Note: the PDK is modified. The flow below ran on IHP SG13G2 with a modified .lib file, in which the cells' delays, pin capacitances and power were randomly rescaled. The results are therefore not those of the original IHP SG13G2. The other PDK files (.lef, .gds, wire RC) are unchanged.

<file path="src/rtl/gemm_tile_scheduler_pkg.sv">
// gemm_tile_scheduler_pkg: shared sizes, types and FSM states for the GEMM tile scheduler
package gemm_tile_scheduler_pkg;
    localparam int N = 4;
    localparam int LOG_N = 2;
    localparam int TILE_W = 4;
    localparam int ADDR_W = 16;
    localparam int TILE_WORDS = N * N;
    localparam int LOG_T = 2 * LOG_N;
    typedef logic [ADDR_W-1:0] addr_t;
    typedef logic [TILE_W-1:0] cnt_t;
    typedef enum logic [2:0] {S_IDLE, S_ISSUE, S_WAIT, S_WRITE, S_DONE} sched_state_t;
endpackage

</file>
<file path="src/rtl/gemm_tile_scheduler_if.sv">
// gemm_tile_scheduler_if: job descriptor, array-pass and C-writeback signals
// slave: scheduler side (accepts jobs, drives the array and writeback requests)
// master: host/array side (offers jobs, reports pass done, accepts writebacks)
interface gemm_tile_scheduler_if;
    import gemm_tile_scheduler_pkg::*;
    logic  job_valid_i;
    logic  job_ready_o;
    cnt_t  job_m_tiles_i;
    cnt_t  job_k_tiles_i;
    cnt_t  job_n_tiles_i;
    addr_t job_a_base_i;
    addr_t job_b_base_i;
    addr_t job_c_base_i;
    logic  arr_start_o;
    logic  arr_done_i;
    addr_t a_addr_o;
    addr_t b_addr_o;
    logic  acc_clear_o;
    logic  c_write_o;
    logic  c_ready_i;
    addr_t c_addr_o;
    logic  busy_o;
    logic  job_done_o;
    logic  job_err_o;
    modport slave (
        input  job_valid_i, job_m_tiles_i, job_k_tiles_i, job_n_tiles_i,
               job_a_base_i, job_b_base_i, job_c_base_i, arr_done_i, c_ready_i,
        output job_ready_o, arr_start_o, a_addr_o, b_addr_o, acc_clear_o,
               c_write_o, c_addr_o, busy_o, job_done_o, job_err_o
    );
    modport master (
        output job_valid_i, job_m_tiles_i, job_k_tiles_i, job_n_tiles_i,
               job_a_base_i, job_b_base_i, job_c_base_i, arr_done_i, c_ready_i,
        input  job_ready_o, arr_start_o, a_addr_o, b_addr_o, acc_clear_o,
               c_write_o, c_addr_o, busy_o, job_done_o, job_err_o
    );
endinterface

</file>
<file path="src/rtl/gemm_tile_scheduler_tile_addr_gen.sv">
// gemm_tile_scheduler_tile_addr_gen: m/n/k counters and running A/B/C tile pointers
// in:  load (latch descriptor, zero counters), step_k (next k), step_n (next output tile)
// out: a/b/c tile addresses, acc_clear, last_k and last_tile flags
module gemm_tile_scheduler_tile_addr_gen
    import gemm_tile_scheduler_pkg::*;
(
    input  logic  clk_i,
    input  logic  rst_i,
    input  logic  load,
    input  logic  step_k,
    input  logic  step_n,
    input  cnt_t  mt,
    input  cnt_t  kt,
    input  cnt_t  nt,
    input  addr_t a_base,
    input  addr_t b_base,
    input  addr_t c_base,
    output addr_t a_addr,
    output addr_t b_addr,
    output addr_t c_addr,
    output logic  acc_clear,
    output logic  last_k,
    output logic  last_tile
);
    localparam addr_t T = addr_t'(TILE_WORDS);
    cnt_t  mt_q, kt_q, nt_q, m, n, k;
    addr_t a_row, b_col, b_base_q;
    logic  n_wrap;
    // a_row tracks a_base + m*Kt*T, b_col tracks b_base + n*T
    addr_t b_stride;
    assign b_stride  = addr_t'(nt_q) << LOG_T;
    assign n_wrap    = n == cnt_t'(nt_q - 1'b1);
    assign last_k    = k == cnt_t'(kt_q - 1'b1);
    assign last_tile = n_wrap && (m == cnt_t'(mt_q - 1'b1));
    always_ff @(posedge clk_i or posedge rst_i) begin
        if (rst_i) begin
            {mt_q, kt_q, nt_q, m, n, k} <= '0;
            {a_row, b_col, b_base_q, a_addr, b_addr, c_addr} <= '0;
            acc_clear <= 1'b0;
        end else if (load) begin
            {mt_q, kt_q, nt_q} <= {mt, kt, nt};
            {m, n, k} <= '0;
            b_base_q <= b_base;
            {a_row, a_addr} <= {a_base, a_base};
            {b_col, b_addr} <= {b_base, b_base};
            c_addr <= c_base;
            acc_clear <= 1'b1;
        end else if (step_k) begin
            k <= k + 1'b1;
            a_addr <= a_addr + T;
            b_addr <= b_addr + b_stride;
            acc_clear <= 1'b0;
        end else if (step_n) begin
            k <= '0;
            acc_clear <= 1'b1;
            c_addr <= c_addr + T;
            if (n_wrap) begin
                n <= '0;
                m <= m + 1'b1;
                // a_addr sits on the row's last k tile, so the next row starts one tile on
                a_row <= a_addr + T;
                a_addr <= a_addr + T;
                b_col <= b_base_q;
                b_addr <= b_base_q;
            end else begin
                n <= n + 1'b1;
                a_addr <= a_row;
                b_col <= b_col + T;
                b_addr <= b_col + T;
            end
        end
    end
endmodule

</file>
<file path="src/rtl/gemm_tile_scheduler.sv">
// gemm_tile_scheduler: walks output tiles (m,n) with k innermost, issuing array passes and C writebacks
// ports: clk_i, rst_i (async, active-high), bus (slave modport of gemm_tile_scheduler_if)
module gemm_tile_scheduler
    import gemm_tile_scheduler_pkg::*;
(
    input logic clk_i,
    input logic rst_i,
    gemm_tile_scheduler_if.slave bus
);
    sched_state_t state;
    logic err, load, step_k, step_n, last_k, last_tile, any_zero;
    assign any_zero = (bus.job_m_tiles_i == '0) || (bus.job_k_tiles_i == '0) || (bus.job_n_tiles_i == '0);
    assign load   = (state == S_IDLE) && bus.job_valid_i && bus.job_ready_o;
    assign step_k = (state == S_WAIT) && bus.arr_done_i && !last_k;
    assign step_n = (state == S_WRITE) && bus.c_ready_i && !last_tile;
    // ready is gated by rst_i so it reads 0 throughout reset even though S_IDLE is the reset state
    assign bus.job_ready_o = (state == S_IDLE) && !rst_i;
    assign bus.arr_start_o = state == S_ISSUE;
    assign bus.c_write_o   = state == S_WRITE;
    assign bus.busy_o      = state != S_IDLE;
    assign bus.job_done_o  = state == S_DONE;
    assign bus.job_err_o   = (state == S_DONE) && err;
    always_ff @(posedge clk_i or posedge rst_i) begin
        if (rst_i) begin
            state <= S_IDLE;
            err <= 1'b0;
        end else begin
            case (state)
                S_IDLE: if (load) begin
                    err <= any_zero;
                    state <= any_zero ? S_DONE : S_ISSUE;
                end
                S_ISSUE: state <= S_WAIT;
                S_WAIT:  if (bus.arr_done_i) state <= last_k ? S_WRITE : S_ISSUE;
                S_WRITE: if (bus.c_ready_i) state <= last_tile ? S_DONE : S_ISSUE;
                S_DONE: begin
                    err <= 1'b0;
                    state <= S_IDLE;
                end
                default: state <= S_IDLE;
            endcase
        end
    end
    gemm_tile_scheduler_tile_addr_gen u_addr (
        .clk_i     (clk_i),
        .rst_i     (rst_i),
        .load      (load),
        .step_k    (step_k),
        .step_n    (step_n),
        .mt        (bus.job_m_tiles_i),
        .kt        (bus.job_k_tiles_i),
        .nt        (bus.job_n_tiles_i),
        .a_base    (bus.job_a_base_i),
        .b_base    (bus.job_b_base_i),
        .c_base    (bus.job_c_base_i),
        .a_addr    (bus.a_addr_o),
        .b_addr    (bus.b_addr_o),
        .c_addr    (bus.c_addr_o),
        .acc_clear (bus.acc_clear_o),
        .last_k    (last_k),
        .last_tile (last_tile)
    );
endmodule

</file>
<file path="src/flat_wrapper.sv">
// flat-port wrapper written by rule: the top's interface ports become plain ports
module gemm_tile_scheduler_flat import gemm_tile_scheduler_pkg::*;
  (clk_i, rst_i, bus_job_valid_i, bus_job_m_tiles_i, bus_job_k_tiles_i, bus_job_n_tiles_i, bus_job_a_base_i, bus_job_b_base_i, bus_job_c_base_i, bus_arr_done_i, bus_c_ready_i, bus_job_ready_o, bus_arr_start_o, bus_a_addr_o, bus_b_addr_o, bus_acc_clear_o, bus_c_write_o, bus_c_addr_o, bus_busy_o, bus_job_done_o, bus_job_err_o);
  gemm_tile_scheduler_if bus_i ();
  input logic clk_i;
  input logic rst_i;
  input wire logic [$bits(bus_i.job_valid_i)-1:0] bus_job_valid_i;
  input wire logic [$bits(bus_i.job_m_tiles_i)-1:0] bus_job_m_tiles_i;
  input wire logic [$bits(bus_i.job_k_tiles_i)-1:0] bus_job_k_tiles_i;
  input wire logic [$bits(bus_i.job_n_tiles_i)-1:0] bus_job_n_tiles_i;
  input wire logic [$bits(bus_i.job_a_base_i)-1:0] bus_job_a_base_i;
  input wire logic [$bits(bus_i.job_b_base_i)-1:0] bus_job_b_base_i;
  input wire logic [$bits(bus_i.job_c_base_i)-1:0] bus_job_c_base_i;
  input wire logic [$bits(bus_i.arr_done_i)-1:0] bus_arr_done_i;
  input wire logic [$bits(bus_i.c_ready_i)-1:0] bus_c_ready_i;
  output wire logic [$bits(bus_i.job_ready_o)-1:0] bus_job_ready_o;
  output wire logic [$bits(bus_i.arr_start_o)-1:0] bus_arr_start_o;
  output wire logic [$bits(bus_i.a_addr_o)-1:0] bus_a_addr_o;
  output wire logic [$bits(bus_i.b_addr_o)-1:0] bus_b_addr_o;
  output wire logic [$bits(bus_i.acc_clear_o)-1:0] bus_acc_clear_o;
  output wire logic [$bits(bus_i.c_write_o)-1:0] bus_c_write_o;
  output wire logic [$bits(bus_i.c_addr_o)-1:0] bus_c_addr_o;
  output wire logic [$bits(bus_i.busy_o)-1:0] bus_busy_o;
  output wire logic [$bits(bus_i.job_done_o)-1:0] bus_job_done_o;
  output wire logic [$bits(bus_i.job_err_o)-1:0] bus_job_err_o;
  assign bus_i.job_valid_i = bus_job_valid_i;
  assign bus_i.job_m_tiles_i = bus_job_m_tiles_i;
  assign bus_i.job_k_tiles_i = bus_job_k_tiles_i;
  assign bus_i.job_n_tiles_i = bus_job_n_tiles_i;
  assign bus_i.job_a_base_i = bus_job_a_base_i;
  assign bus_i.job_b_base_i = bus_job_b_base_i;
  assign bus_i.job_c_base_i = bus_job_c_base_i;
  assign bus_i.arr_done_i = bus_arr_done_i;
  assign bus_i.c_ready_i = bus_c_ready_i;
  assign bus_job_ready_o = bus_i.job_ready_o;
  assign bus_arr_start_o = bus_i.arr_start_o;
  assign bus_a_addr_o = bus_i.a_addr_o;
  assign bus_b_addr_o = bus_i.b_addr_o;
  assign bus_acc_clear_o = bus_i.acc_clear_o;
  assign bus_c_write_o = bus_i.c_write_o;
  assign bus_c_addr_o = bus_i.c_addr_o;
  assign bus_busy_o = bus_i.busy_o;
  assign bus_job_done_o = bus_i.job_done_o;
  assign bus_job_err_o = bus_i.job_err_o;
  gemm_tile_scheduler u_core (.clk_i(clk_i), .rst_i(rst_i), .bus(bus_i));
endmodule
</file>
<file path="config.mk">
export PLATFORM = ihp-sg13g2
export DESIGN_NAME = gemm_tile_scheduler_flat
export DESIGN_NICKNAME = d
export VERILOG_FILES = /design/src/rtl/gemm_tile_scheduler_pkg.sv /design/src/rtl/gemm_tile_scheduler_if.sv /design/src/rtl/gemm_tile_scheduler_tile_addr_gen.sv /design/src/rtl/gemm_tile_scheduler.sv /design/src/flat_wrapper.sv
export SDC_FILE = /design/constraint.sdc
export NUM_CORES = 1
export LEC_CHECK = 0
export ABC_AREA = 0
export ABC_CLOCK_PERIOD_IN_PS = 10300
export BUFFER_PORTS_ARGS = -buffer_cell sg13g2_buf_2
export CAP_MARGIN = 20
export CORE_MARGIN = 24
export CORE_UTILIZATION = 45
export DETAILED_ROUTE_END_ITERATION = 8
export HOLD_SLACK_MARGIN = 0.12
export LIB_FILES = /design/modified/sg13g2_stdcell_typ_1p20V_25C.lib
export PLACE_DENSITY = 0.66
export SYNTH_ARGS = -nofsm -noshare
export SYNTH_HDL_FRONTEND = slang
export SYNTH_SLANG_ARGS = --single-unit
</file>
<file path="constraint.sdc">
create_clock -name clk_i -period 10.3 [get_ports clk_i]
set_clock_uncertainty 0.15 [all_clocks]
set_input_delay 1.03 -clock clk_i [delete_from_list [all_inputs] [get_ports clk_i]]
set_output_delay 1.03 -clock clk_i [all_outputs]
set_load 0.03 [all_outputs]
</file>
<file path="ihp-sg13g2_excerpts/config.mk">
# Excerpt of ihp-sg13g2/config.mk
# The design's config.mk overrides what is set with ?=.
export DONT_USE_CELLS += \
sg13g2_lgcp_1 \
sg13g2_sighold \
sg13g2_slgcp_1 \
sg13g2_dfrbp_2
export CORE_MARGIN ?= 17.5
export PLACE_DENSITY ?= 0.65
export MIN_ROUTING_LAYER    ?= Metal2
export MAX_ROUTING_LAYER    ?= Metal5
</file>
<file path="ihp-sg13g2_excerpts/tech.lef">
# Excerpt of ihp-sg13g2/lef/sg13g2_tech.lef
LAYER Metal1
  TYPE ROUTING ;
  DIRECTION HORIZONTAL ;
  PITCH 0.42 ;
  WIDTH 0.16 ;
END Metal1
LAYER Metal2
  TYPE ROUTING ;
  DIRECTION VERTICAL ;
  PITCH 0.48 ;
  WIDTH 0.20 ;
END Metal2
LAYER Metal3
  TYPE ROUTING ;
  DIRECTION HORIZONTAL ;
  PITCH 0.42 ;
  WIDTH 0.20 ;
END Metal3
LAYER Metal4
  TYPE ROUTING ;
  DIRECTION VERTICAL ;
  PITCH 0.48 ;
  WIDTH 0.20 ;
END Metal4
LAYER Metal5
  TYPE ROUTING ;
  DIRECTION HORIZONTAL ;
  PITCH 0.42 ;
  WIDTH 0.20 ;
END Metal5
# Excerpt of ihp-sg13g2/lef/sg13g2_stdcell.lef
SITE CoreSite
  CLASS CORE ;
  SIZE 0.48 BY 3.78 ;
END CoreSite
</file>
<file path="ihp-sg13g2_excerpts/setRC.tcl">
# Excerpt of ihp-sg13g2/setRC.tcl
# kohm/um and pF/um, for estimates until the routed wires are extracted.
set_layer_rc -layer Metal2 -resistance 2.53519E-03 -capacitance 1.69121E-04
set_layer_rc -layer Metal3 -resistance 1.54329E-03 -capacitance 1.82832E-04
set_layer_rc -layer Metal4 -resistance 6.31424E-04 -capacitance 1.66454E-04
set_layer_rc -layer Metal5 -resistance 6.84051E-04 -capacitance 8.57431E-05
set_wire_rc -signal -resistance 2.07259E-03 -capacitance 1.73072E-04
set_wire_rc -clock -resistance 2.48603E-03 -capacitance 1.44812E-04
</file>
<file path="ihp-sg13g2_excerpts/modified/cells.lib">
/* modified .lib (not the original values) */
/* Excerpt of the modified library that the flow read. It holds, for a selection of cell families,
   the type with the most instances after synthesis of the first run. It also covers part of the
   worst setup path after synthesis of the first run. Some of that path's arcs have their delay
   table, with only the index points near the path's slews and loads. Of an arc's conditions, only
   those that set its delay on the path are kept. Further tables are examples, with their first few
   index points only. Other cells, attributes and tables are omitted. */
/* /design/modified/sg13g2_stdcell_typ_1p20V_25C.lib (modified) */
library (sg13g2_stdcell_typ_1p20V_25C) {
  delay_model : table_lookup;
  capacitive_load_unit (1,pf);
  leakage_power_unit : "1pW";
  time_unit : "1ns";
  voltage_unit : "1V";
  input_threshold_pct_fall : 50;
  input_threshold_pct_rise : 50;
  nom_voltage : 1.2;
  output_threshold_pct_fall : 50;
  output_threshold_pct_rise : 50;
  slew_lower_threshold_pct_fall : 20;
  slew_lower_threshold_pct_rise : 20;
  slew_upper_threshold_pct_fall : 80;
  slew_upper_threshold_pct_rise : 80;
  power_lut_template (POWER_7x7ds1) {
    variable_1 : input_transition_time;
    variable_2 : total_output_net_capacitance;
  }
  lu_table_template (TIMING_DELAY_7x7ds1) {
    variable_1 : input_net_transition;
    variable_2 : total_output_net_capacitance;
  }
  power_lut_template (passive_POWER_7x1ds1) {
    variable_1 : input_transition_time;
  }
  cell (sg13g2_a21oi_1) {
    area : 9.072;
    cell_leakage_power : 54.949;
    pin (Y) {
      direction : "output";
      function : "!((A1*A2)+B1)";
      timing () {
        related_pin : "A2";
        timing_sense : negative_unate;
        timing_type : combinational;
        cell_rise (TIMING_DELAY_7x7ds1) {
          index_1 ("0.0186, 0.0966, 0.174");
          index_2 ("0.001, 0.0234, 0.039");
          values ( \
            "0.104946, 0.356121, 0.528684", \
            "0.158768, 0.419507, 0.592339", \
            "0.19126, 0.472679, 0.647175" \
          );
        }
      }
    }
    pin (A1) {
      direction : "input";
      capacitance : 0.00268239;
    }
    pin (A2) {
      direction : "input";
      capacitance : 0.00271405;
    }
    pin (B1) {
      direction : "input";
      capacitance : 0.00256168;
    }
  }
  cell (sg13g2_a21oi_2) {
    area : 14.5152;
    pin (Y) {
      direction : "output";
      function : "!((A1*A2)+B1)";
      timing () {
        related_pin : "B1";
        timing_sense : negative_unate;
        timing_type : combinational;
        when : "(A1 * !A2)";
        cell_rise (TIMING_DELAY_7x7ds1) {
          index_1 ("0.0966, 0.174, 0.3294");
          index_2 ("0.001, 0.0468");
          values ( \
            "0.126164, 0.405749", \
            "0.155033, 0.4705", \
            "0.194297, 0.584246" \
          );
        }
      }
    }
    pin (A1) {
      direction : "input";
      capacitance : 0.00517361;
    }
    pin (A2) {
      direction : "input";
      capacitance : 0.00541145;
    }
    pin (B1) {
      direction : "input";
      capacitance : 0.0050197;
    }
  }
  cell (sg13g2_a221oi_1) {
    area : 14.5152;
    pin (Y) {
      direction : "output";
      function : "!((A1*A2)+(B1*B2)+C1)";
      timing () {
        related_pin : "B2";
        timing_sense : negative_unate;
        timing_type : combinational;
        when : "(A1 * !A2 * B1 * !C1)";
        cell_rise (TIMING_DELAY_7x7ds1) {
          index_1 ("0.0186, 0.0966, 0.174");
          index_2 ("0.001, 0.0234");
          values ( \
            "0.205012, 0.586179", \
            "0.26027, 0.644797", \
            "0.300804, 0.695891" \
          );
        }
      }
    }
    pin (A1) {
      direction : "input";
      capacitance : 0.00264023;
    }
    pin (A2) {
      direction : "input";
      capacitance : 0.0026722;
    }
    pin (B1) {
      direction : "input";
      capacitance : 0.00260283;
    }
    pin (B2) {
      direction : "input";
      capacitance : 0.00268833;
    }
    pin (C1) {
      direction : "input";
      capacitance : 0.00254175;
    }
  }
  cell (sg13g2_and2_1) {
    area : 9.072;
    cell_leakage_power : 72.9333;
    pin (X) {
      direction : "output";
      function : "(A*B)";
    }
    pin (A) {
      direction : "input";
      capacitance : 0.00203405;
    }
    pin (B) {
      direction : "input";
      capacitance : 0.0020289;
    }
  }
  cell (sg13g2_and3_1) {
    area : 12.7008;
    pin (X) {
      direction : "output";
      function : "(A*B*C)";
      timing () {
        related_pin : "B";
        timing_sense : positive_unate;
        timing_type : combinational;
        cell_fall (TIMING_DELAY_7x7ds1) {
          index_1 ("0.0186, 0.0966");
          index_2 ("0.001, 0.0234");
          values ( \
            "0.0886379, 0.166455", \
            "0.138372, 0.217604" \
          );
        }
      }
    }
    pin (A) {
      direction : "input";
      capacitance : 0.00202858;
    }
    pin (B) {
      direction : "input";
      capacitance : 0.00201153;
    }
    pin (C) {
      direction : "input";
      capacitance : 0.00201798;
    }
  }
  cell (sg13g2_buf_1) {
    area : 7.2576;
    cell_leakage_power : 49.6426;
    pin (X) {
      direction : "output";
      function : "A";
    }
    pin (A) {
      direction : "input";
      capacitance : 0.00190125;
    }
  }
  cell (sg13g2_buf_4) {
    area : 14.5152;
    pin (X) {
      direction : "output";
      function : "A";
      timing () {
        related_pin : "A";
        timing_sense : positive_unate;
        timing_type : combinational;
        cell_rise (TIMING_DELAY_7x7ds1) {
          index_1 ("0.0186, 0.0966, 0.174");
          index_2 ("0.001, 0.0936, 0.156");
          values ( \
            "0.0843266, 0.174302, 0.226688", \
            "0.133949, 0.225331, 0.277445", \
            "0.169062, 0.263387, 0.3153" \
          );
        }
      }
    }
    pin (A) {
      direction : "input";
      capacitance : 0.00310981;
    }
  }
  cell (sg13g2_dfrbpq_1) {
    area : 48.9888;
    cell_leakage_power : 250.153;
    pin (Q) {
      direction : "output";
      function : "IQ";
      timing () {
        related_pin : "CLK";
        timing_sense : non_unate;
        timing_type : rising_edge;
        cell_rise (TIMING_DELAY_7x7ds1) {
          index_1 ("0.0186, 0.0966, 0.174");
          index_2 ("0.001, 0.0234");
          values ( \
            "0.192264, 0.272514", \
            "0.238476, 0.319433", \
            "0.270049, 0.350857" \
          );
        }
      }
    }
    pin (CLK) {
      direction : "input";
      capacitance : 0.00216035;
      internal_power () {
        rise_power (passive_POWER_7x1ds1) {
          index_1 ("0.0186, 0.0966");
          values ( \
            "0.0102735, 0.00991427" \
          );
        }
      }
    }
    pin (D) {
      direction : "input";
      capacitance : 0.0011073;
    }
    pin (RESET_B) {
      direction : "input";
      capacitance : 0.00396759;
    }
    ff (IQ,IQN) {
      clear : "RESET_B'";
      clocked_on : "CLK";
      next_state : "D";
    }
  }
  cell (sg13g2_inv_1) {
    area : 5.4432;
    cell_leakage_power : 27.0914;
    pin (Y) {
      direction : "output";
      function : "!(A)";
      timing () {
        related_pin : "A";
        timing_sense : negative_unate;
        timing_type : combinational;
        cell_rise (TIMING_DELAY_7x7ds1) {
          index_1 ("0.0186, 0.0966, 0.174");
          index_2 ("0.001, 0.0234, 0.039");
          values ( \
            "0.038456, 0.158757, 0.239616", \
            "0.0744885, 0.238199, 0.32228", \
            "0.0924889, 0.301126, 0.395013" \
          );
        }
      }
    }
    pin (A) {
      direction : "input";
      capacitance : 0.00306817;
    }
  }
  cell (sg13g2_mux2_1) {
    area : 18.144;
    cell_leakage_power : 98.5356;
    pin (X) {
      direction : "output";
      function : "(!S*A0)+(S*A1)";
      timing () {
        related_pin : "A0";
        timing_sense : positive_unate;
        timing_type : combinational;
        cell_rise (TIMING_DELAY_7x7ds1) {
          index_1 ("0.0186, 0.0966, 0.174");
          index_2 ("0.001, 0.0234, 0.039");
          values ( \
            "0.0878716, 0.166418, 0.21579", \
            "0.127371, 0.206288, 0.255768", \
            "0.154251, 0.234161, 0.283799" \
          );
        }
      }
      internal_power () {
        related_pin : "S";
        rise_power (POWER_7x7ds1) {
          index_1 ("0.0186, 0.0966, 0.174");
          index_2 ("0.001, 0.0234");
          values ( \
            "0.0138875, 0.0144698", \
            "0.0137477, 0.0143005", \
            "0.0137, 0.0141444" \
          );
        }
      }
    }
    pin (A0) {
      direction : "input";
      capacitance : 0.00214102;
    }
    pin (A1) {
      direction : "input";
      capacitance : 0.00222115;
    }
    pin (S) {
      direction : "input";
      capacitance : 0.00388874;
    }
  }
  cell (sg13g2_nand2_1) {
    area : 7.2576;
    cell_leakage_power : 61.7467;
    pin (Y) {
      direction : "output";
      function : "!(A*B)";
    }
    pin (A) {
      direction : "input";
      capacitance : 0.00314566;
    }
    pin (B) {
      direction : "input";
      capacitance : 0.00324615;
    }
  }
  cell (sg13g2_nand3_1) {
    area : 9.072;
    pin (Y) {
      direction : "output";
      function : "!(A*B*C)";
      timing () {
        related_pin : "C";
        timing_sense : negative_unate;
        timing_type : combinational;
        cell_fall (TIMING_DELAY_7x7ds1) {
          index_1 ("0.174, 0.3294");
          index_2 ("0.001, 0.0234");
          values ( \
            "0.140843, 0.352758", \
            "0.173781, 0.416555" \
          );
        }
      }
    }
    pin (A) {
      direction : "input";
      capacitance : 0.00313895;
    }
    pin (B) {
      direction : "input";
      capacitance : 0.00328034;
    }
    pin (C) {
      direction : "input";
      capacitance : 0.0032473;
    }
  }
  cell (sg13g2_nor2_1) {
    area : 7.2576;
    cell_leakage_power : 62.1926;
    pin (Y) {
      direction : "output";
      function : "!(A+B)";
      timing () {
        related_pin : "A";
        timing_sense : negative_unate;
        timing_type : combinational;
        cell_rise (TIMING_DELAY_7x7ds1) {
          index_1 ("0.0186, 0.0966");
          index_2 ("0.001, 0.0234, 0.039");
          values ( \
            "0.0427869, 0.176375, 0.26795", \
            "0.0669228, 0.208121, 0.300003" \
          );
        }
      }
    }
    pin (A) {
      direction : "input";
      capacitance : 0.00270621;
    }
    pin (B) {
      direction : "input";
      capacitance : 0.00259796;
    }
  }
  cell (sg13g2_o21ai_1) {
    area : 9.072;
    cell_leakage_power : 50.656;
    pin (Y) {
      direction : "output";
      function : "!((A1+A2)*B1)";
      timing () {
        related_pin : "A1";
        timing_sense : negative_unate;
        timing_type : combinational;
        cell_rise (TIMING_DELAY_7x7ds1) {
          index_1 ("0.0186, 0.0966, 0.174");
          index_2 ("0.001, 0.0234");
          values ( \
            "0.0701836, 0.234808", \
            "0.100116, 0.268834", \
            "0.119578, 0.297953" \
          );
        }
      }
      internal_power () {
        related_pin : "B1";
        rise_power (POWER_7x7ds1) {
          index_1 ("0.0186, 0.0966, 0.174");
          index_2 ("0.001, 0.0234");
          values ( \
            "0.00162257, 0.00211461", \
            "0.00147563, 0.00188848", \
            "0.00161769, 0.00174989" \
          );
        }
      }
    }
    pin (A1) {
      direction : "input";
      capacitance : 0.00256238;
    }
    pin (A2) {
      direction : "input";
      capacitance : 0.00253886;
    }
    pin (B1) {
      direction : "input";
      capacitance : 0.00243932;
    }
  }
  cell (sg13g2_or2_1) {
    area : 9.072;
    cell_leakage_power : 44.809;
    pin (X) {
      direction : "output";
      function : "(A+B)";
      timing () {
        related_pin : "A";
        timing_sense : positive_unate;
        timing_type : combinational;
        cell_rise (TIMING_DELAY_7x7ds1) {
          index_1 ("0.0186, 0.0966, 0.174");
          index_2 ("0.001, 0.0234");
          values ( \
            "0.0603124, 0.130905", \
            "0.100078, 0.17123", \
            "0.125722, 0.197804" \
          );
        }
      }
    }
    pin (A) {
      direction : "input";
      capacitance : 0.00237;
    }
    pin (B) {
      direction : "input";
      capacitance : 0.00220524;
    }
  }
  cell (sg13g2_xnor2_1) {
    area : 14.5152;
    cell_leakage_power : 149.971;
    pin (Y) {
      direction : "output";
      function : "!(A^B)";
      timing () {
        related_pin : "A";
        timing_sense : non_unate;
        timing_type : combinational;
        cell_rise (TIMING_DELAY_7x7ds1) {
          index_1 ("0.0186, 0.0966");
          index_2 ("0.001, 0.0234");
          values ( \
            "0.0630995, 0.216241", \
            "0.0950478, 0.253556" \
          );
        }
      }
    }
    pin (A) {
      direction : "input";
      capacitance : 0.00432878;
    }
    pin (B) {
      direction : "input";
      capacitance : 0.003918;
    }
  }
}
</file>
Results with the modified .lib:
## Word-level counts from Yosys, hierarchy flattened

Cells that the tools add are included.

- Flip-flop bits (word level): 125
- Input port bits: 65

- $add $sub $neg: 10
- Equal/unequal tests: 11
- Muxes and demuxes: 38
- Reductions and logical operators: 27

Operator list:

| cell | number |
|---|---|
| $mux W16 | 15 |
| $add A16 B5 Y16 const B | 3 |
| $mux W4 | 11 |
| $add A16 B8 Y16 | 1 |
| $mux W3 | 5 |
| $add A4 B1 Y4 const B | 3 |
| $eq A4 B4 Y1 | 3 |
| $logic_not A4 Y1 | 3 |
| $pmux W3 S4 | 1 |
| $sub A4 B1 Y4 const B | 3 |
| $logic_and A1 B1 Y1 | 9 |
| $eq A3 B2 Y1 const B | 2 |
| $reduce_and A3 Y1 | 2 |
| $reduce_bool A2 Y1 | 3 |
| $reduce_bool A3 Y1 | 2 |
| $mux W1 | 4 |
| $ne A2 B1 Y1 const B | 2 |
| $ne A2 B2 Y1 const B | 2 |
| $reduce_and A2 Y1 | 2 |
| $eq A3 B1 Y1 const B | 1 |
| $eq A3 B3 Y1 const B | 1 |
| $logic_not A1 Y1 | 3 |
| $logic_not A3 Y1 | 1 |
| $logic_or A1 B1 Y1 | 2 |
| other kinds (2) | 2 |

## Logic depth before layout (Yosys ltp)

Gate-level depths: netlist of the first run.

- Depth in word-level cells: 8
- Depth in mapped cells: 12

## Modules after synthesis

Synthesis of the first run repeated with hierarchy kept, for this count alone.

- Cells, all modules: 880
- Area total of the unflattened synthesis: 13,708.6 um^2

Modules (own cells, without submodules):

| module | times used | cells an instance | area each (um^2) | seq. area each (um^2) |
|---|---|---|---|---|
| gemm_tile_scheduler_tile_addr_gen | 1 | 832 | 13,077.3 | 5,927.6 |
| gemm_tile_scheduler | 1 | 48 | 631.3 | 196.0 |

## Worst setup path before layout of the first run

OpenSTA, ideal clock, no wires.

- Path type: input port to flip-flop
- Start point: in bus_arr_done_i
- End point: reg u_core.u_addr.b_addr[15]
- Data arrival time: 2.365 ns
- Required time: 9.949 ns
- Path slack: 7.584 ns
- Stages on the path: 8
- Path buffers: 1
- Path through: and2_1 -> and3_1 -> a21oi_1 -> nand3_1 -> a21oi_2 -> buf_4 -> a21oi_1 -> a221oi_1

- Longest elaborated chain between the ends: 4
- Elaborated cells on any way between the ends: 5
- Classes of those cells: 2 x mux; 3 x reduce/logical

RTL lines:

| what | line | text |
|---|---|---|
| from (decl) | flat_wrapper.sv:14 | `input wire logic [$bits(bus_i.arr_done_i)-1:0] bus_arr_done_i;` |
| $logic_and A1 B1 Y1 (*) (2 in a row) | gemm_tile_scheduler.sv:14 | `assign step_k = (state == S_WAIT) && bus.arr_done_i && !last_k;` |
| $mux W16 | gemm_tile_scheduler_tile_addr_gen.sv:48 | `end else if (step_k) begin` |
| $mux W16 | gemm_tile_scheduler_tile_addr_gen.sv:40 | `end else if (load) begin` |
| to (signal assigned) | gemm_tile_scheduler_tile_addr_gen.sv:45 | `{b_col, b_addr} <= {b_base, b_base};` |
| to (signal assigned) | gemm_tile_scheduler_tile_addr_gen.sv:51 | `b_addr <= b_addr + b_stride;` |
| to (signal assigned) | gemm_tile_scheduler_tile_addr_gen.sv:64 | `b_addr <= b_base_q;` |
| to (decl) | gemm_tile_scheduler_tile_addr_gen.sv:19 | `output addr_t b_addr,` |

Every way passes the cells marked *; elsewhere a longest branch is shown, timed or not.
A chain may end at the register's enable or synchronous reset.

## Final worst setup path of the first run

- Start point: reg u_core.u_addr.m[0]
- End point: reg u_core.u_addr.a_addr[11]

- Longest elaborated chain between the ends: 5

RTL lines:

| what | line | text |
|---|---|---|
| from (decl) | gemm_tile_scheduler_tile_addr_gen.sv:26 | `cnt_t mt_q, kt_q, nt_q, m, n, k;` |
| from (signal assigned) | gemm_tile_scheduler_tile_addr_gen.sv:59 | `m <= m + 1'b1;` |
| $eq A4 B4 Y1 | gemm_tile_scheduler_tile_addr_gen.sv:34 | `assign last_tile = n_wrap && (m == cnt_t'(mt_q - 1'b1));` |
| $logic_and A1 B1 Y1 | gemm_tile_scheduler_tile_addr_gen.sv:34 |  |
| $logic_not A1 Y1 | gemm_tile_scheduler.sv:15 | `assign step_n = (state == S_WRITE) && bus.c_ready_i && !last_tile;` |
| $logic_and A1 B1 Y1 | gemm_tile_scheduler.sv:15 |  |
| $reduce_bool A3 Y1 (no line) | - |  |
| to (signal assigned) | gemm_tile_scheduler_tile_addr_gen.sv:44 | `{a_row, a_addr} <= {a_base, a_base};` |
| to (signal assigned) | gemm_tile_scheduler_tile_addr_gen.sv:50 | `a_addr <= a_addr + T;` |
| to (signal assigned) | gemm_tile_scheduler_tile_addr_gen.sv:62 | `a_addr <= a_addr + T;` |
| to (decl) | gemm_tile_scheduler_tile_addr_gen.sv:18 | `output addr_t a_addr,` |

No other way between the ends.

## Cells and area after synthesis of the first run, for the excerpt's cell types

Instances and area:

| cell type | number | area (um^2) |
|---|---|---|
| dfrbpq_1 | 125 | 6,123.6 |
| o21ai_1 | 74 | 671.3 |
| mux2_1 | 68 | 1,233.8 |
| nand2_1 | 60 | 435.5 |
| nor2_1 | 59 | 428.2 |
| and2_1 | 43 | 390.1 |
| a21oi_1 | 36 | 326.6 |
| buf_1 | 35 | 254.0 |
| xnor2_1 | 32 | 464.5 |
| inv_1 | 31 | 168.7 |
| nand3_1 | 18 | 163.3 |
| a221oi_1 | 13 | 188.7 |
| and3_1 | 6 | 76.2 |
| or2_1 | 5 | 45.4 |
| buf_4 | 4 | 58.1 |
| a21oi_2 | 3 | 43.5 |
| types not in the excerpt (16) | 171 | 1,962.4 |
| total | 783 | 13,033.9 |

## Cell delays on the worst setup path before layout of the first run

OpenSTA, ideal clock, no wires.

- Path type: input port to flip-flop
- Input arrival: 1.0300 ns

Arcs:

| cell type | arc | edge in and out | input transition (ns) | fanout | load capacitance (pF) | arc delay (ns) | output arrival (ns) |
|---|---|---|---|---|---|---|---|
| and2_1 | B to X | fall to fall | 0.0000 | 3 | 0.0076 | 0.0939 | 1.1239 |
| and3_1 | B to X | fall to fall | 0.0475 | 2 | 0.0051 | 0.1215 | 1.2454 |
| a21oi_1 | A2 to Y | fall to rise | 0.0406 | 4 | 0.0116 | 0.2400 | 1.4854 |
| nand3_1 | C to Y | rise to fall | 0.2389 | 2 | 0.0075 | 0.2201 | 1.7055 |
| a21oi_2 | B1 to Y | fall to rise | 0.1461 | 1 | 0.0032 | 0.1594 | 1.8649 |
| buf_4 | A to X | rise to rise | 0.1163 | 9 | 0.0273 | 0.1691 | 2.0340 |
| a21oi_1 | B1 to Y | rise to fall | 0.0568 | 1 | 0.0026 | 0.0718 | 2.1058 |
| a221oi_1 | B2 to Y | fall to rise | 0.0926 | 1 | 0.0011 | 0.2591 | 2.3649 |

- Data arrival time: 2.3649 ns
- Required time: 9.9488 ns
- Path slack: 7.5839 ns

Results with the modified .lib:
==> run_results.csv, run 1 <==
group,metric,value,unit
outcome,status,"finished with violations",
outcome,violations,"fanout limit",
logic_synthesis,syn_avg_cell_area,16.6,sq um
clock_tree,cts_tree,"built",
final_layout,post_layout_nonfiller_instances,966,
power_and_ir_drop,p_leak,474,nW
sta,final.min_clock_period,3.32,ns
logic_synthesis,syn-num-nets,848,
clock_tree,cts_resized,0,
sta,rsz0062_at_grt,"false",
final_layout,final_common_cell,"dfrbpq_1",
logic_synthesis,ys_ff_latch,125,
drt,first_iter_violations,298,
critical_path,crit_arrival,3.40,ns
final_layout,drive_gt1_share,18.4,%
clock_tree,postCtsSetupBuffers,0,
final_layout,finalNetCount,1030,
clock_tree,holdBufCountCts,0,
logic_synthesis,synth.distinct_cells,32,
sta,fin_ws,6.98,ns
critical_path,crit_type,"reg2reg",
floorplanning,initial_core_util,46.1,%
critical_path,critPathCaptureType,"register",
grt,grt_pass1_vias,6333,
floorplanning,die_height,218,um
final_layout,diodes,0,
placed_design,post-place-ws,6.71,ns
logic_synthesis,synth_warnings,1,
sta,fin_tns_setup,0,ns
clock_tree,path_clk_slew,0.03,ns
power_and_ir_drop,ir_drop,1.31,mV
clock_tree,cts.sinks,125,
placed_design,placed_cells,914,
critical_path,cp.required,10.38,ns
logic_synthesis,ys_seq_area_share,47.0,%
drt,wl,27.3,mm
floorplanning,well_tap_count,0,
floorplanning,rows,44,
hold_path,min_path_type,"reg2reg",
drt,wl_per_cell,28.3,um
critical_path,cpPeakStageDelay,0.55,ns
critical_path,crit_fanout,8,
sta,hold_viol,0,
drt,via_per_inst,6.23,
floorplanning,coreArea,0.0283,sq mm
final_layout,multi_input_area,0.00614,sq mm
final_layout,layout_common_cells,"dfrbpq_1 (125), buf_2 (122), o21ai_1 (74), buf_1 (74), mux2_1 (68)",
critical_path,path_buf_inv,2,
final_layout,synthToLayoutAreaGrowth,19.5,%
sta,setup_viol,0,
clock_tree,cts.path.max_buffers,3,
logic_synthesis,syn_area,0.0130,sq mm
power_and_ir_drop,power.total,2.61,mW
floorplanning,die_w,218,um
run,cap_violations,0,
grt,grt_pass1_wl,42.1,mm
grt,grt_max_degree,17,
sta,finalMaxSlewViolations,0,
clock_tree,root_buffer,"buf_8",
clock_tree,numCtsBuffers,49,
drt,ant_nets,0,
sta,slew_headroom,59.4,%
clock_tree,clkLatencyLatePin,0.42,ns
logic_synthesis,synth-main-ff-cell,"dfrbpq_1",
grt,antenna_found_initial,0,
clock_tree,htreeDepth,5,
placed_design,post-dp-hpwl,21.2,mm
placed_design,gp_congestion,0.549,
floorplanning,ioPinCount,120,
critical_path,path_delay_family,"compound AO/OA/AOI/OAI gates",
final_layout,nFillCells,1568,
final_layout,utilization,55.1,%
power_and_ir_drop,powerDensity,168,mW/mm^2
grt,overflow,0,
drt,drc_errors,0,
sta,max_freq,0.301,GHz
sta,tightest_slew,1.02,ns
sta,min_period_over_period,32.3,%
final_layout,regArea,0.00612,sq mm
drt,num_vias,6022,
grt,track_usage,7.64,%
logic_synthesis,syn_inst,783,
sta,drv_fanout,1,
critical_path,critPathLaunchType,"register",
floorplanning,die_area,0.0476,sq mm
critical_path,critPathSlowestCell,"a221oi_1",
critical_path,crit_chain,"and2_1 > a22oi_1 > a221oi_1 > nand3_1 > a21oi_2 > buf_1 > buf_1 > a21oi_1 > a22oi_1",
placed_design,port_buffers,119,
drt,dr.pass1.iters,4,
synth_stat cells, drive strengths merged, types with 9 or more instances:
master / number / area (sq um)
nand3: 18 / 163
dfrbpq: 125 / 6120
inv: 31 / 169
buf: 62 / 601
xor2: 20 / 290
a221oi: 13 / 189
xnor2: 32 / 464
a22oi: 21 / 228
and2: 43 / 390
nor2b: 15 / 136
nor3: 16 / 145
a21o: 24 / 307
nor4: 9 / 98.0
nor2: 59 / 428
mux2: 68 / 1230
nand4: 13 / 142
nand2b: 17 / 154
o21ai: 74 / 671
nand2: 63 / 468
a21oi: 39 / 370
kinds of logic after synthesis:
group | synth area share (%)
compound gates | 13.5
xor+xnor | 5.79
buf+inv | 5.90
flops | 47.0
mux | 9.47
simple gates | 18.3
sequential cells by signal (all words and copies together) (netlist names), 16 cells and up:
signal	cells
u_core.u_addr.b_col	16
u_core.u_addr.b_base_q	16
u_core.u_addr.c_addr	16
u_core.u_addr.b_addr	16
u_core.u_addr.a_row	16
u_core.u_addr.a_addr	16
worst register-to-register path: cells and delay by family (launching register included):
family,cells,stage delay [ns]
AO/OA/AOI/OAI,5,1.54
flip-flops,1,0.31
buffers and inverters,2,0.55
AND/OR/NAND/NOR,2,0.58
cell type report:
| class | count | area share [%] |
|---|---|---|
| Inverter | 31 | 1.08 |
| Timing Repair Buffer | 193 | 10.4 |
| Clock buffer | 52 | 9.83 |
| Sequential cell | 125 | 39.3 |
| Multi-Input combinational cell | 565 | 39.4 |
report_power, final:
group / internal [mW] / switching (mW)
clock network: 0.595 / 0.160
logic: 0.456 / 0.394
registers: 0.896 / 0.115
worst paths after layout:
path                       slack, ns                             startpoint                                     to  cells past startpoint
setup / recovery                6.98         u_core.u_addr.m[0]$_DFFE_PP0P_   u_core.u_addr.a_addr[11]$_DFFE_PP0P_                      9
min in group asynchronous       1.16                                  rst_i   u_core.u_addr.b_addr[13]$_DFFE_PP0P_                      3
hold reg to reg                 0.21  u_core.u_addr.b_base_q[6]$_DFFE_PP0P_  u_core.u_addr.b_base_q[6]$_DFFE_PP0P_                      2
setup reg to reg                6.98         u_core.u_addr.m[0]$_DFFE_PP0P_   u_core.u_addr.a_addr[11]$_DFFE_PP0P_                      9
max in group asynchronous       8.15                                  rst_i     u_core.u_addr.b_col[4]$_DFFE_PP0P_                      6
hold / removal                  0.21  u_core.u_addr.b_base_q[6]$_DFFE_PP0P_  u_core.u_addr.b_base_q[6]$_DFFE_PP0P_                      2
routing by layer:
metal	vias up	wire length, um	GRT usage, %
Metal4	7	581	0.0184
Metal2	2733	14200	18.6
Metal3	116	12600	12.6
Metal5	-	19	0
Metal1	3166	-	-
through the flow:
step,hold slack (ns),area (sq um)
floorplan,0.171,13000
global placement,0.182,14100
detailed placement,0.195,14100
CTS,0.204,15600
global route,0.225,15600
finish,0.205,15600
(Power assumes the default switching activity.)
==> run 2: changes to the inputs <==
- ABC_CLOCK_PERIOD_IN_PS: 10300 -> 3100
- clock period: 10.3 -> 3.1 ns (I/O delays scaled with it)
Results with the modified .lib:
==> run 2 against run 1 <==
Against the previous run: the run still ends with fanout limit unresolved; register-to-register slack lost 6.7 ns; design area grew 6.8%; highest routed layer is now Metal4; fmax grew 19%; sequential cell count is the same; clock-buffer cell count is the same; worst setup slack lost 6.7 ns; global-route usage grew 0.41 points; via count grew 4.6%.
==> run_results.csv, run 2 (synthesis gave the netlist of run 1 again) <==
group,metric,value,unit
floorplanning,die_area,0.0476,sq mm
floorplanning,rows,44,
clock_tree,cts.sinks,125,
floorplanning,coreArea,0.0283,sq mm
power_and_ir_drop,powerDensity,527,mW/mm^2
power_and_ir_drop,switching_power,2.24,mW
run,cap_violations,0,
sta,min_period_over_period,89.9,%
sta,hold_ws,0.146,ns
final_layout,nFillCells,1493,
power_and_ir_drop,internal-power,6.53,mW
grt,overflow,0,
grt,grt_pass1_vias,6759,
drt,via_per_inst,6.06,
final_layout,multi_input_area,0.00614,sq mm
placed_design,dpl-instance-area,0.0142,sq mm
clock_tree,htreeDepth,5,
sta,tightest_slew,0.554,ns
hold_path,hold_path.startpoint,"bus_c_ready_i",
critical_path,r2r-start,"u_core.u_addr.nt_q[1]$_DFFE_PP0P_",
critical_path,r2r_setup_slack,0.31,ns
floorplanning,initial_core_util,46.1,%
sta,hold_viol,0,
drt,ant_nets,0,
critical_path,crit_type,"reg2reg",
critical_path,rr_worst_depth,8,
final_layout,fin_area,0.0166,sq mm
drt,wl,28.5,mm
placed_design,post-dp-hpwl,21.5,mm
clock_tree,path_clk_slew,0.03,ns
sta,setup_viol,0,
final_layout,diodes,0,
power_and_ir_drop,sw_frac_of_total,25.5,%
floorplanning,die_height,218,um
final_layout,drive_gt1_share,17.3,%
clock_tree,cts.path.max_buffers,3,
grt,grtUsagemetal3,13.2,%
final_layout,regArea,0.00612,sq mm
hold_path,holdPathEnd,"u_core.state[1]$_DFFE_PP0P_",
sta,final.min_clock_period,2.79,ns
final_layout,final_common_cell,"dfrbpq_1",
power_and_ir_drop,clkPwrFrac,28.6,%
sta,finalMaxSlewViolations,0,
critical_path,cp.required,3.15,ns
critical_path,critPathCaptureType,"register",
sta,fin_tns_setup,0,ns
grt,grt_busiest_layer,"Metal2",
grt,grt_pass1_wl,44.9,mm
floorplanning,ioPinCount,120,
outcome,violations,"fanout limit",
critical_path,crit_fanout,8,
critical_path,reg2reg_to,"u_core.u_addr.b_addr[13]$_DFFE_PP0P_",
sta,rsz0062_at_grt,"false",
placed_design,port_buffers,119,
drt,num_vias,6297,
clock_tree,numCtsBuffers,49,
placed_design,gp_congestion,0.552,
sta,drv_fanout,1,
final_layout,synthToLayoutAreaGrowth,27.7,%
hold_path,min_path_type,"in2reg",
drt,first_iter_violations,304,
power_and_ir_drop,p_seq_share,38.3,%
floorplanning,die_w,218,um
sta,slew_headroom,77.9,%
final_layout,layout_common_cells,"dfrbpq_1 (125), buf_2 (123), buf_1 (88), o21ai_1 (74), mux2_1 (68)",
drt,wl_per_cell,27.5,um
clock_tree,root_buffer,"buf_8",
drt,drc_errors,0,
clock_tree,cts_tree,"built",
critical_path,crit_arrival,2.83,ns
outcome,status,"finished with violations",
grt,gr-usage-metal4,0.239,%
sta,max_freq,0.359,GHz
hold_path,min_path_cells,4,
grt,antenna_found_initial,0,
final_layout,finalNetCount,1103,
drt,dr.pass1.iters,4,
grt,grt_max_degree,17,
grt,track_usage,8.05,%
clock_tree,clkLatencyLatePin,0.42,ns
floorplanning,well_tap_count,0,
power_and_ir_drop,p_leak,447,nW
critical_path,critPathLaunchType,"register",
grt,grt_use_metal2,19.5,%
power_and_ir_drop,ir_drop,17.5,mV
power_and_ir_drop,p_comb_share,33.1,%
run 2: cell types whose count changed in the layout (fill, tap and decap cells not counted):
cell / previous run / this run
buf_1: 74 / 88
buf_2: 122 / 123
dlygate4sd3_1: 0 / 58
inv_1: 31 / 30
inv_2: 0 / 1
run 2: power groups by stage:
stage | logic, mW | registers, mW | clock network, mW
final | 2.90 | 3.36 | 2.51
after floorplan | 2.03 | 3.49 | 0
after detailed placement | 2.83 | 3.38 | 0
after global placement | 2.81 | 3.36 | 0
after CTS | 2.92 | 3.36 | 2.53
after global routing | 3.18 | 3.43 | 2.62
run 2: per-layer routing:
layer / up-vias / wire length (um)
Metal5: - / 0
Metal4: 0 / 609
Metal3: 90 / 12900
Metal2: 2897 / 15000
Metal1: 3310 / -
run 2: through the flow:
| stage | utilization (%) | power (mW) | worst slack, ns | std cells |
|---|---|---|---|---|
| 3_3_place_gp | 50.1 | 6.17 | 0.407 | 928 |
| 4_1_cts | 58.9 | 8.81 | 0.248 | 1038 |
| 6_report | 58.9 | 8.78 | 0.315 | 1039 |
| 3_5_place_dp | 50.1 | 6.21 | 0.283 | 928 |
| 2_1_floorplan | - | 5.52 | 0.736 | 783 |
| 5_1_grt | 58.9 | 9.23 | 0.0650 | 1039 |
run 2: worst max-delay path by stage:
| stage | from | end | slack, ns | cells after the start |
|---|---|---|---|---|
| after global placement | u_core.u_addr.m[0]$_DFFE_PP0P_ | u_core.u_addr.b_addr[5]$_DFFE_PP0P_ | 0.41 | 10 |
| final | u_core.u_addr.nt_q[1]$_DFFE_PP0P_ | u_core.u_addr.b_addr[13]$_DFFE_PP0P_ | 0.31 | 8 |
| after detailed placement | u_core.u_addr.m[0]$_DFFE_PP0P_ | u_core.u_addr.b_addr[5]$_DFFE_PP0P_ | 0.28 | 10 |
| after floorplan | rst_i | u_core.err$_DFFE_PP0P_ | 0.74 | 1 |
| after CTS | u_core.u_addr.m[0]$_DFFE_PP0P_ | u_core.u_addr.b_addr[5]$_DFFE_PP0P_ | 0.25 | 10 |
| after global routing | u_core.u_addr.nt_q[0]$_DFFE_PP0P_ | u_core.u_addr.a_addr[12]$_DFFE_PP0P_ | 0.07 | 9 |
run 2: critical path: stages (launching register included):
cell and delay (ns):
dfrbpq_1 0.27, buf_1 0.19, a22oi_1 0.22, o21ai_1 0.19
nand3_1 0.31, a21oi_2 0.45, a21o_2 0.41, nand2_2 0.09
a221oi_1 0.29
run 2: final cells by class:
| cell class | count | area share [%] |
|---|---|---|
| Clock buffer | 52 | 9.20 |
| Inverter | 31 | 1.02 |
| Multi-Input combinational cell | 565 | 36.9 |
| Sequential cell | 125 | 36.8 |
| Timing Repair Buffer | 266 | 16.1 |
run 2: repair_timing:
item | 4_1_cts | 5_1_grt
hold endpoints to repair | 93 | 0
hold buffers | 58 | 0
setup endpoints to repair | 0 | 4
setup buffers | 0 | 1
resized for setup | 0 | 0
==> run 3: changes to the inputs <==
- CAP_MARGIN: 20 -> 10
- HOLD_SLACK_MARGIN: 0.12 -> 0.15
Results with the modified .lib:
==> run 3 against run 2 <==
Against the previous run: largest cell class unchanged; clock-buffer cell count stayed put; sequential cell count is the same; first-iteration DRC count fell by 7.9%; non-clock buffer count grew 2; the flow still finishes with violations (fanout limit); sequential share of layout area decreased by 0.072 points; hold slack better by 0.035 ns; via count grew 1.0%; sequential power hardly changed; critical path type unchanged; power about the same; design area up 0.20%; combinational power hardly changed.
==> run_results.csv, run 3 (synthesis gave the netlist of run 1 again) <==
group,metric,value,unit
floorplanning,die_height,218,um
sta,tightest_slew,0.553,ns
sta,rsz0062_at_grt,"false",
critical_path,crit_fanout,8,
final_layout,final_common_cell,"dfrbpq_1",
final_layout,synthToLayoutAreaGrowth,27.9,%
run,cap_violations,0,
sta,fin_ws,0.324,ns
sta,final.min_clock_period,2.78,ns
critical_path,critPathCaptureType,"register",
sta,max_freq,0.360,GHz
clock_tree,numCtsBuffers,49,
drt,dr.pass1.iters,4,
grt,grt_max_degree,17,
placed_design,gp_congestion,0.552,
power_and_ir_drop,powerDensity,527,mW/mm^2
final_layout,nFillCells,1485,
final_layout,drive_gt1_share,17.3,%
critical_path,r2r-start,"u_core.u_addr.nt_q[1]$_DFFE_PP0P_",
placed_design,dpl-instance-area,0.0142,sq mm
power_and_ir_drop,ir_drop,17.5,mV
clock_tree,path_clk_slew,0.03,ns
floorplanning,ioPinCount,120,
drt,wl,28.6,mm
drt,drc_errors,0,
grt,track_usage,8.06,%
clock_tree,cts_tree,"built",
drt,wl_per_cell,27.5,um
hold_path,min_path_cells,5,
floorplanning,initial_core_util,46.1,%
floorplanning,coreArea,0.0283,sq mm
sta,min_period_over_period,89.6,%
critical_path,critPathSlowestCell,"a21oi_2",
placed_design,post-dp-hpwl,21.5,mm
sta,drv_fanout,1,
hold_path,min_path_type,"in2reg",
power_and_ir_drop,p_leak,447,nW
sta,hold_viol,0,
floorplanning,rows,44,
drt,first_iter_violations,280,
critical_path,reg2reg_to,"u_core.u_addr.b_addr[13]$_DFFE_PP0P_",
critical_path,crit_type,"reg2reg",
clock_tree,htreeDepth,5,
clock_tree,root_buffer,"buf_8",
sta,fin_tns_setup,0,ns
critical_path,crit_cells,8,
grt,overflow,0,
critical_path,cp.required,3.15,ns
outcome,status,"finished with violations",
critical_path,r2r_setup_slack,0.32,ns
final_layout,regArea,0.00612,sq mm
critical_path,crit_chain,"buf_1 > a22oi_1 > o21ai_1 > nand3_1 > a21oi_2 > a21o_2 > nand2_2 > a221oi_1",
grt,grt_pass1_vias,6775,
floorplanning,die_area,0.0476,sq mm
drt,num_vias,6362,
critical_path,cpPeakStageDelay,0.44,ns
floorplanning,well_tap_count,0,
sta,slew_headroom,78.0,%
clock_tree,cts.sinks,125,
final_layout,multi_input_area,0.00614,sq mm
hold_path,hold_path.startpoint,"bus_job_valid_i",
final_layout,diodes,0,
outcome,violations,"fanout limit",
final_layout,layout_common_cells,"dfrbpq_1 (125), buf_2 (123), buf_1 (88), o21ai_1 (74), mux2_1 (68)",
critical_path,critPathLaunchType,"register",
critical_path,path_delay_family,"compound AO/OA/AOI/OAI gates",
grt,grt_pass1_wl,45.0,mm
clock_tree,clkLatencyLatePin,0.42,ns
clock_tree,cts.path.max_buffers,3,
critical_path,crit_arrival,2.82,ns
critical_path,path_buf_inv,1,
critical_path,rr_worst_depth,8,
final_layout,finalNetCount,1105,
floorplanning,die_w,218,um
hold_path,holdPathEnd,"u_core.state[0]$_DFFE_PP0P_",
sta,setup_viol,0,
placed_design,port_buffers,119,
grt,antenna_found_initial,0,
drt,ant_nets,0,
placed_design,post-place-ws,0.283,ns
drt,via_per_inst,6.11,
final_layout,fin_area,0.0167,sq mm
sta,hold_ws,0.182,ns
sta,finalMaxSlewViolations,0,
run 3: changes by cell type in the layout (fill, tap and decap cells not counted), sizes merged:
cell,change
dlygate4sd3,+2
run 3: report_power, final:
group,total [mW],switching (mW),internal (mW)
logic,2.90,1.32,1.58
registers,3.36,0.388,2.98
clock network,2.51,0.536,1.98
total,8.78,2.24,6.54
run 3: cell type report:
type / count / share of cell area [%]
Multi-Input combinational cell: 565 / 36.8
Inverter: 31 / 1.02
Timing Repair Buffer: 268 / 16.2
Clock buffer: 52 / 9.18
Sequential cell: 125 / 36.7
run 3: worst register-to-register path, stage by stage (launching register included):
cell      delay, ns
dfrbpq_1       0.27
buf_1          0.19
a22oi_1        0.22
o21ai_1        0.19
nand3_1        0.30
a21oi_2        0.44
a21o_2         0.42
nand2_2        0.09
a221oi_1       0.29
run 3: how the worst max path moves through the flow:
stage,from,end,slack (ns)
4_1_cts,u_core.u_addr.m[0]$_DFFE_PP0P_,u_core.u_addr.b_addr[5]$_DFFE_PP0P_,0.25
3_3_place_gp,u_core.u_addr.m[0]$_DFFE_PP0P_,u_core.u_addr.b_addr[5]$_DFFE_PP0P_,0.41
3_5_place_dp,u_core.u_addr.m[0]$_DFFE_PP0P_,u_core.u_addr.b_addr[5]$_DFFE_PP0P_,0.28
6_report,u_core.u_addr.nt_q[1]$_DFFE_PP0P_,u_core.u_addr.b_addr[13]$_DFFE_PP0P_,0.32
2_1_floorplan,rst_i,u_core.err$_DFFE_PP0P_,0.74
5_1_grt,u_core.u_addr.nt_q[0]$_DFFE_PP0P_,u_core.u_addr.a_addr[12]$_DFFE_PP0P_,0.07
run 3: per-layer routing:
layer   wire, um  track usage (%)  vias to the layer above  part of all wire (%)
Metal1         -                -                     3315                     -
Metal3     13000             13.2                       97                    45
Metal5         1                0                        -                0.0035
Metal4       547            0.239                        2                   1.9
Metal2     15100             19.5                     2948                    53
run 3: stage by stage:
| stage | power (mW) | utilization, % | instances |
|---|---|---|---|
| 2_1_floorplan | 5.52 | - | 783 |
| 3_3_place_gp | 6.17 | 50.1 | 928 |
| 3_5_place_dp | 6.21 | 50.1 | 928 |
| 4_1_cts | 8.81 | 59.0 | 1040 |
| 5_1_grt | 9.23 | 59.0 | 1041 |
| 6_report | 8.78 | 59.0 | 1041 |
run 3: repair_timing:
item | 4_1_cts | 5_1_grt
gates resized for setup | 0 | 0
hold endpoints to repair | 98 | 0
endpoints found under the setup margin | 0 | 4
setup buffers | 0 | 1
hold buffers | 60 | 0
